--- src/rtl/inta_responder.sv ---
// 8086-mode interrupt-acknowledge responder: IRR/ISR bookkeeping, fixed priority
// (IR0 highest), INT generation and two-pulse INTA vector delivery.
//
// state | meaning
// IDLE  | tracking requests, int_out follows req_ok
// ACK1  | first INTA seen, level committed, waiting for second falling edge
// ACK2  | vector driven on the bus until INTA rises
module inta_responder #(
    parameter int VEC_W    = 8,
    parameter int SPUR_LVL = 7
) (
    input  logic             clk,
    input  logic             rst_n,
    input  logic [7:0]       ir_req,
    input  logic [7:0]       imr,
    input  logic [4:0]       vec_base,
    input  logic             aeoi,
    input  logic             eoi,
    input  logic             inta_n,
    output logic             int_out,
    output logic [VEC_W-1:0] data_out,
    output logic             data_oe,
    output logic [7:0]       irr,
    output logic [7:0]       isr
);

    typedef enum logic [1:0] {IDLE, ACK1, ACK2} state_t;

    localparam logic [2:0] SPUR_SEL = 3'(SPUR_LVL);

    state_t     state;
    logic       inta_q;
    logic [2:0] sel;
    logic       spur;

    logic       fall;
    logic       rise;
    logic [7:0] pend;
    logic [2:0] win;
    logic [3:0] top_isr;
    logic       req_ok;
    logic [7:0] isr_next;

    assign fall   = inta_q & ~inta_n;
    assign rise   = ~inta_q & inta_n;
    assign pend   = irr & ~imr;
    assign req_ok = (pend != 8'd0) && ({1'b0, win} < top_isr);

    always_comb begin
        win     = 3'd0;
        top_isr = 4'd8;
        for (int i = 7; i >= 0; i--) begin
            if (pend[i]) win = 3'(i);
            if (isr[i])  top_isr = 4'(i);
        end
    end

    // EOI works on the pre-existing top_isr; the first-INTA set is applied
    // last so a newly committed level survives a coincident EOI.
    always_comb begin
        isr_next = isr;
        if (eoi && top_isr != 4'd8)
            isr_next[top_isr[2:0]] = 1'b0;
        if (state == ACK2 && rise && aeoi && !spur)
            isr_next[sel] = 1'b0;
        if (state == IDLE && fall && pend != 8'd0)
            isr_next[win] = 1'b1;
    end

    always_ff @(posedge clk or negedge rst_n) begin
        if (!rst_n) begin
            state    <= IDLE;
            inta_q   <= 1'b1;
            sel      <= 3'd0;
            spur     <= 1'b0;
            irr      <= 8'd0;
            isr      <= 8'd0;
            int_out  <= 1'b0;
            data_out <= '0;
            data_oe  <= 1'b0;
        end else begin
            inta_q <= inta_n;
            isr    <= isr_next;
            case (state)
                IDLE: begin
                    irr     <= ir_req;
                    int_out <= req_ok;
                    if (fall) begin
                        state   <= ACK1;
                        int_out <= 1'b0;
                        if (pend != 8'd0) begin
                            sel      <= win;
                            spur     <= 1'b0;
                            irr[win] <= 1'b0;
                        end else begin
                            sel  <= SPUR_SEL;
                            spur <= 1'b1;
                        end
                    end
                end
                ACK1: begin
                    int_out <= 1'b0;
                    // A falling edge here implies INTA already went high again.
                    if (fall) begin
                        data_out <= {vec_base, sel};
                        data_oe  <= 1'b1;
                        state    <= ACK2;
                    end
                end
                ACK2: begin
                    int_out <= 1'b0;
                    if (rise) begin
                        data_oe <= 1'b0;
                        state   <= IDLE;
                    end
                end
                default: state <= IDLE;
            endcase
        end
    end

endmodule

--- config.mk ---
export PLATFORM = asap7
export DESIGN_NAME = inta_responder
export DESIGN_NICKNAME = d
export VERILOG_FILES = /design/src/rtl/inta_responder.sv
export SDC_FILE = /design/constraint.sdc
export NUM_CORES = 1
export LEC_CHECK = 0
export BUFFER_PORTS_ARGS = -buffer_cell BUFx2_ASAP7_75t_R
export CAP_MARGIN = 20
export CORE_UTILIZATION = 40
export CORNER = TC
export DETAILED_ROUTE_END_ITERATION = 10
export GPL_ROUTABILITY_DRIVEN = 0
export SETUP_SLACK_MARGIN = 30.0
export SKIP_LAST_GASP = 1
export SLEW_MARGIN = 20
export SYNTH_ARGS = -nofsm -noshare
export SYNTH_HDL_FRONTEND = slang
export SYNTH_SLANG_ARGS = --single-unit
--- constraint.sdc ---
# times in ps, capacitances in fF
create_clock -name clk -period 410 [get_ports clk]
set_clock_uncertainty 15 [all_clocks]
set_input_delay 0 -clock clk [delete_from_list [all_inputs] [get_ports clk]]
set_output_delay 0 -clock clk [all_outputs]
set_load 2 [all_outputs]
### After elaboration in Yosys (flattened, before gate mapping)

Cells that the tools add are included.

| word-level totals | value |
|---|---|
| bits in registers | 33 |
| bits in latches | 0 |
| RAM bits | 0 |
| bits in read-only memories | 0 |
| input bits | 26 |
| output and inout port bits | 26 |
| word-level logic and storage cells | 93 |
| memories | 0 |

| operators by class | value |
|---|---|
| add/subtract/negate cells | 0 |
| multipliers | 0 |
| div/mod/pow operators | 0 |
| magnitude comparators | 7 |
| eq/ne operators | 6 |
| shift operators | 0 |
| mux-type cells | 38 |
| bitwise gates (word level) | 13 |
| reductions and logical operators | 20 |

Operator list:

| cell | number |
|---|---|
| 8-bit two-way mux | 5 |
| 8-bit AND | 4 |
| 4-bit two-way mux | 8 |
| 8-bit NOT | 4 |
| 3-bit two-way mux | 9 |
| 3-bit by 4-bit < comparator with 1-bit output, second input constant | 3 |
| 1-bit logical AND | 10 |
| 1-bit demux with 3-bit select | 3 |
| 3-bit by 1-bit >= comparator with 1-bit output, second input constant | 3 |
| 8-bit OR | 1 |
| 8-bit nonzero test | 1 |
| 1-bit two-way mux | 7 |
| 2-bit two-way mux | 3 |
| 2-bit != test, second input constant | 3 |
| 2-bit case mux with 3 select lines | 1 |
| 3-bit AND reduction | 2 |
| 3-bit by 4-bit < comparator with 1-bit output | 1 |
| 4-bit != test, second input constant | 1 |
| 1-bit case mux with 2 select lines | 2 |
| 2-bit AND reduction | 2 |
| 2-bit nonzero test | 2 |
| 1-bit AND | 2 |
| 2-bit by 1-bit equality test with 1-bit output, second input constant | 1 |
| 2-bit equality test, second input constant | 1 |
| 4 further kinds | 5 |

### Longest topological paths before layout

Gate-level depths: netlist (run 1).

| logic depth | value |
|---|---|
| depth in word-level cells | 19 |
| gate-level depth with buffers | 6 |
| mapped depth without buffers | 5 |

### Least setup slack after synthesis (run 1)

Ideal clock, no wire load.

| path | value |
|---|---|
| path type | register to register |
| start point | register irr[2] |
| end point | register isr[2] |
| library setup time | 18.8 ps |
| data arrival time | 239.3 ps |
| path slack | 136.9 ps |
| cell stages (with the launch flop) | 7 |
| path buffers | 1 |
| path through | DFFASRHQNx1 OR2x4 OA211x2 AOI22x1 BUFx6f AND4x2 AO21x2 |

| on the way | value |
|---|---|
| longest elaborated chain between the ends | 10 |
| elaborated cells on any way between the ends | 13 |
| classes of those cells | order compare (2); mux (6); bitwise (2); reduce/logical (3) |

Ends and longest elaborated chain:

| element | RTL line | source |
|---|---|---|
| start: declaration | 23 | `output logic [7:0] irr,` |
| start signal: assignment | 86 | `irr <= ir_req;` |
| 8-bit AND (*) | 46 | `assign pend = irr & ~imr;` |
| 3-bit two-way mux (3 in a row) | 53 | `if (pend[i]) win = 3'(i);` |
| 3-bit by 4-bit < comparator with 1-bit output (implied by the code) or 3-bit by 1-bit >= comparator with 1-bit output (tied branches) | 67 | `isr_next[win] = 1'b1;` |
| 1-bit logical AND (implied by the code) | 67 |  |
| 1-bit two-way mux (implied by the code) | 67 |  |
| 1-bit demux with 3-bit select | 67 |  |
| 8-bit OR (no source line) | -- |  |
| 8-bit two-way mux (*) | 66 | `if (state == IDLE && fall && pend != 8'd0)` |
| named net isr_next[2] | 42 | `logic [7:0] isr_next;` |
| end signal: assignment | 83 | `isr <= isr_next;` |
| end: declaration | 24 | `output logic [7:0] isr` |

The timed path passes the listed nets; every way through them passes the cells marked *.
A chain may end at the register's enable or synchronous reset.

### Worst setup path after layout (run 1)

| path | value |
|---|---|
| start point | register irr[2] |
| end point | register irr[2] |

| on the way | value |
|---|---|
| longest elaborated chain between the ends | 12 |
| elaborated cells on any way between the ends | 14 |
| classes of those cells | order compare (2); mux (7); bitwise (3); reduce/logical (2) |

Ends and longest elaborated chain:

| element | RTL line | source |
|---|---|---|
| 8-bit AND (*) | 46 |  |
| 3-bit two-way mux (3 in a row) | 53 |  |
| 3-bit by 4-bit < comparator with 1-bit output (implied by the code) or 3-bit by 1-bit >= comparator with 1-bit output (tied branches) | 94 | `irr[win] <= 1'b0;` |
| 1-bit logical AND (implied by the code) | 94 |  |
| 1-bit two-way mux (implied by the code) | 94 |  |
| 1-bit demux with 3-bit select | 94 |  |
| 8-bit NOT (no source line) | -- |  |
| 8-bit AND (no source line) | -- |  |
| 8-bit two-way mux (*) | 91 | `if (pend != 8'd0) begin` |
| 8-bit two-way mux (*) | 88 | `if (fall) begin` |

Every way passes the cells marked *; elsewhere a longest branch is shown, timed or not.

==> run metrics, run 1 <==
RSZ-0062 raised after global routing no; CP delay by family, top compound AO/OA/AOI/OAI gates; Routed Antenna Nets 0; min-delay src eoi; Max Clk Rate 3240 MHz; number of global-route vias before repair around 2400; worst hold slack ~1.2 ps; M4 wire len about 56 µm; io pins 52; Max-slew headroom 0.542; Initial Util 0.408; Max VDD drop around 0.0030 V; drt wl/cell between 1.5 and 2 µm; CP endpoint kind flip-flop; most common cell in the netlist INVx1; cell count after synthesis 213; fin nets around 380; worst-path fanout max 12; max_cap viols 0; Avg Cell Area, Syn ~0.14 µm²; Skew-Pair Late Insertion Delay 52 ps; TritonCTS clock tree built; clk root buf BUFx2; via count 2529; Worst Setup Start Kind flip-flop; top cell type's share of synthesized area 0.432; Slowest cell on crit path DFFASRHQNx1; crit path time final 309 ps; CTS H-tree depth 2; Setup Fix Bufs, Post-CTS 0; die height between 10 and 15 µm; TNS Setup 0 ps; wl on M2 around 260 µm; routed length on M3 323 µm; fin. max-slew vios 0; share of layout cells above drive strength 1 0.462; Core Box Area 71.0 µm²; leakage 0.0279 µW; Max Buffers Root-to-Sink 2; HP Class in -> reg; cell type with the highest aggregate area in the netlist DFFASRHQNx1; share of synthesized registers carrying an async set or reset 1.00; Initial DRC Count 107; CP arrival 347 ps; worst r2r src irr[2]; Bufs and invs on worst path 1; clock net sink count 33; total CTS buffers 5; Syn Std Cell Area around 29 µm²; total die area 110 µm²; Congestion Overflow GR 0; Seq/Total Area, Yosys 0.432; pin count of the biggest net entering global routing 34; Ys Warns 1; DPL Wire Length 485 µm; Die Wd between 10 and 15 µm; synthesis-stage register bit count 33; distinct cell type count after synthesis 34; DRC 0; vias per inst 6.06; Primary FF master, synth DFFASRHQNx1; Worst EP required around 450 ps; Area contributors post-synth DFFASRHQNx1 (43%), AO21x1 (6.6%), INVx1 (6.0%), NAND2x1 (4.5%), OAI22x1 (4.0%); CP Class reg -> reg; Post-synth top cells INVx1 (40), DFFASRHQNx1 (33), AO21x1 (22); Power Density 15300 nW/µm²; Pre-Repair DR Iteration Count 3; Final Setup Violations 0; Final Hold Viols 0; input/output buffers 51; status finished, final reports clean; Overall Global Routing Usage 0.0764; slew at the pin closest to its max-slew limit 147 ps; Clock transition at path regs 31 ps; crit path launch irr[2]; Site Rows 31; Worst path max stage delay 78 ps; period utilization 0.753; # diodes 0; first-pass GRT wire length 1.08 mm; crit-path cells OR2x4 -> OA211x2 -> AOI22x1 -> AND4x2 -> OAI22x1 -> BUFx2; Post-Route WL 664 µm; Area growth syn-to-layout 39.0%
==> logic make-up after synthesis <==
group | after synthesis | synth area share
buffers and inverters | 46 | 0.0780
xor gates and xnor gates | 1 | 0.00554
DFF | 33 | 0.432
other | 1 | 0.00151
and+or+nand+nor | 58 | 0.194
AOI/OAI and AO/OA | 74 | 0.289
==> through the flow <==
stage | setup slack [ps] | utilization | total power (µW) | cell area [µm²] | std cells
4_1_cts | 102 | 0.566 | 618 | 40.2 | 416
3_3_place_gp | 111 | 0.499 | 545 | 35.4 | 352
5_1_grt | 93.1 | 0.567 | 643 | 40.3 | 417
3_5_place_dp | 110 | 0.499 | 545 | 35.4 | 352
2_1_floorplan | 137 | - | 475 | 30.4 | 245
6_report | 101 | 0.567 | 617 | 40.3 | 417
==> flip-flops by register name (all words and copies together) (netlist names) <==
name	flops
data_out	8
irr	8
spur	1
sel	3
inta_q	1
data_oe	1
isr	8
int_out	1
state	2
==> placed cells by master (no fill, tap or decap), types with 8 or more instances in the layout <==
cell	count
AO21x1	22
OA211x2	10
AND2x2	11
OA21x2	9
INVx1	40
OAI22x1	8
DFFASRHQNx1	33
NAND2x1	15
BUFx2	114
TIEHIx1	33
==> per-layer routing <==
metal | track usage | up-vias | share of wire
M1 | - | 992 | -
M2 | 0.170 | 1358 | 0.39
M3 | 0.153 | 144 | 0.49
M4 | 0.0261 | 35 | 0.084
M5 | 0.0245 | 0 | 0.042
M6 | 0 | 0 | 0
M7 | 0 | - | 0
==> final cells by class <==
type | count | area (µm²)
Inverter | 40 | 1.75
Clock buffer | 6 | 0.569
Timing Repair Buffer | 109 | 7.95
Tap cell | 62 | 1.81
Tie cell | 33 | 1.44
Sequential cell | 33 | 12.5
Clock inverter | 1 | 0.0729
Multi-Input combinational cell | 133 | 14.2
Fill cell | 416 | 30.7
==> worst reg2reg max path, stage delays in order, from the launching register on <==
cell and delay [ps]:
DFFASRHQNx1 78, OR2x4 40, OA211x2 39, AOI22x1 50
AND4x2 53, OAI22x1 13, BUFx2 23
==> power by group <==
group          switching (µW)  internal [µW]  leakage (µW)  total (µW)
registers                44.2            154       0.00564         198
logic                     190            173        0.0215         363
clock network            32.8           23.6      0.000725        56.4
total                     267            351        0.0279         617
==> final timing paths <==
check	to	slack, ps	cells past startpoint
min	isr[4]	1	5
min reg2reg	spur	44	1
min in group asynchronous	isr[6]	5	4
max in group asynchronous	inta_q	307	4
max reg2reg	irr[2]	101	6
max	irr[2]	101	6
==> what timing repair did <==
action | CTS | global route
resized for setup | 0 | 0
hold buffers | 57 | 1
endpoints found under the setup margin | 0 | 0
hold endpoints to repair | 60 | 1
(Power assumes the default switching activity.)
==> run 2: changes to the inputs <==
clock period = 309 ps   (was 410 ps; I/O delays follow)
==> run 2 against run 1 <==
Effect of this change: worst hold slack gained 0.90 ps; flip-flop and latch count is the same; global-route usage grew 0.53 points; wire length grew 7.2%; power grew 39%; critical endpoint is now isr[2].
==> run metrics, run 2 (same netlist as run 1, synthesis figures left out) <==
status finished, final reports clean; Site Rows 31; share of layout cells above drive strength 1 0.489; drt wl/cell about 1.6 µm; Initial DRC Count 30; worst hold slack 2.12 ps; max_cap viols 0; Die Wd 10.5 µm; slew at the pin closest to its max-slew limit ~90 ps; placed cells between 300 and 400; Final Hold Viols 0; most frequent cells in the layout BUFx2 (117), INVx1 (40), DFFASRHQNx1 (33), TIEHIx1 (33), AO21x1 (22); Clock transition at path regs 34 ps; input/output buffers 51; Max VDD drop 0.00454 V; Hold Crit Endpoint spur; Congestion Overflow GR 0; clock net sink count 33; worst r2r src irr[2]; CP arrival 301 ps; vias per inst roughly 6; Max-slew headroom 0.724; final instance area 41.9 µm²; Area growth syn-to-layout 44.6%; Core Box Area between 70 and 80 µm²; crit-path cells OR2x6 -> OA211x2 -> AOI22x1 -> BUFx3 -> AND4x2 -> AO21x2; commonest non-fill, non-tap cell in the layout BUFx2; DRC 0; R2R Path End isr[2]; via count 2649; DP Area around 36 µm²; pin count of the biggest net entering global routing 17; Worst Setup Start Kind flip-flop; period utilization 0.905; TritonCTS clock tree built; CP Class reg -> reg; fin. max-slew vios 0; Initial Util 0.408; clk root buf BUFx2; Post-Route WL 712 µm; TNS Setup 0 ps; FF-to-FF setup slack 29 ps; worst-path fanout max 7; Worst path max stage delay 77 ps; # diodes 0; Slowest cell on crit path DFFASRHQNx1; die height 10.5 µm; Largest regs data_out (8), irr (8), isr (8); RSZ-0062 raised after global routing yes; Final Setup Violations 0; first-pass GRT wire length 1.16 mm; Max Clk Rate 3580 MHz; sequential cell area about 13 µm²; Power Density 20400 nW/µm²; HP Class in -> reg; CTS H-tree depth 2; leakage roughly 0.030 µW; number of global-route vias before repair 2557; total die area 110 µm²; DPL Wire Length 507 µm; Worst EP required 330 ps; Max Buffers Root-to-Sink 2; CP endpoint kind flip-flop; area of the multi-input gates 14.2 µm²; Skew-Pair Late Insertion Delay 53 ps; Pre-Repair DR Iteration Count 3; WHS Path Cells 5; Routed Antenna Nets 0; Overall Global Routing Usage 0.0817; total CTS buffers 5; fin nets roughly 400; min-delay src imr[6]; Finished Layout Cells 436; crit path time final 280 ps; FF-to-FF path depth 6; # fillers approximately 450; io pins 52
-- run 2: what timing repair did --
item | CTS | global route
endpoints found under the hold margin | 59 | 0
hold buffers | 61 | 0
endpoints found under the setup margin | 0 | 6
setup buffers | 0 | 4
gates resized for setup | 0 | 1
-- run 2: per-stage QoR --
step | utilization | total power (µW) | setup WS (ps)
CTS | 0.585 | 844 | 30.2
finish | 0.591 | 855 | 29.5
global placement | 0.512 | 747 | 40.7
detailed placement | 0.512 | 747 | 38.5
global route | 0.591 | 888 | 25.3
floorplan | - | 631 | 35.9
-- run 2: routing by layer --
layer | routed length, µm | global-route usage
M3 | 352 | 0.164
M4 | 72 | 0.0298
M2 | 261 | 0.180
M6 | 0 | 0
M7 | 0 | 0
M5 | 26 | 0.0252
-- run 2: layout make-up --
class                   instances  area share
multi-input cells             133       0.339
flip-flops and latches         33       0.299
repair buffers                127       0.226
well taps                      62      0.0431
inverters                      40      0.0418
tie cells                      33      0.0344
clock buffers                   6      0.0129
clock inverters                 2     0.00383
-- run 2: power breakdown --
| group | leakage, µW | internal, µW | switching [µW] |
|---|---|---|---|
| registers | 0.00564 | 204 | 51.5 |
| logic | 0.0235 | 257 | 267 |
| clock network | 0.000759 | 30.2 | 46.3 |
| total | 0.0299 | 491 | 364 |
-- run 2: worst max-delay path by stage --
| stage | start | endpoint | cells after the start | slack, ps |
|---|---|---|---|---|
| after floorplan | irr[2] | isr[2] | 6 | 36 |
| after global placement | irr[2] | isr[2] | 6 | 41 |
| after detailed placement | irr[2] | isr[2] | 6 | 38 |
| after CTS | irr[0] | isr[2] | 6 | 30 |
| after global routing | irr[0] | isr[4] | 6 | 25 |
| final | irr[2] | isr[2] | 6 | 29 |
-- run 2: worst max-delay path: cells and delay by family, from the launching register on --
kind | cells | cell delay (ps)
flip-flops | 1 | 77
AO/OA/AOI/OAI | 3 | 74
AND/OR/NAND/NOR | 2 | 69
buffers and inverters | 1 | 27
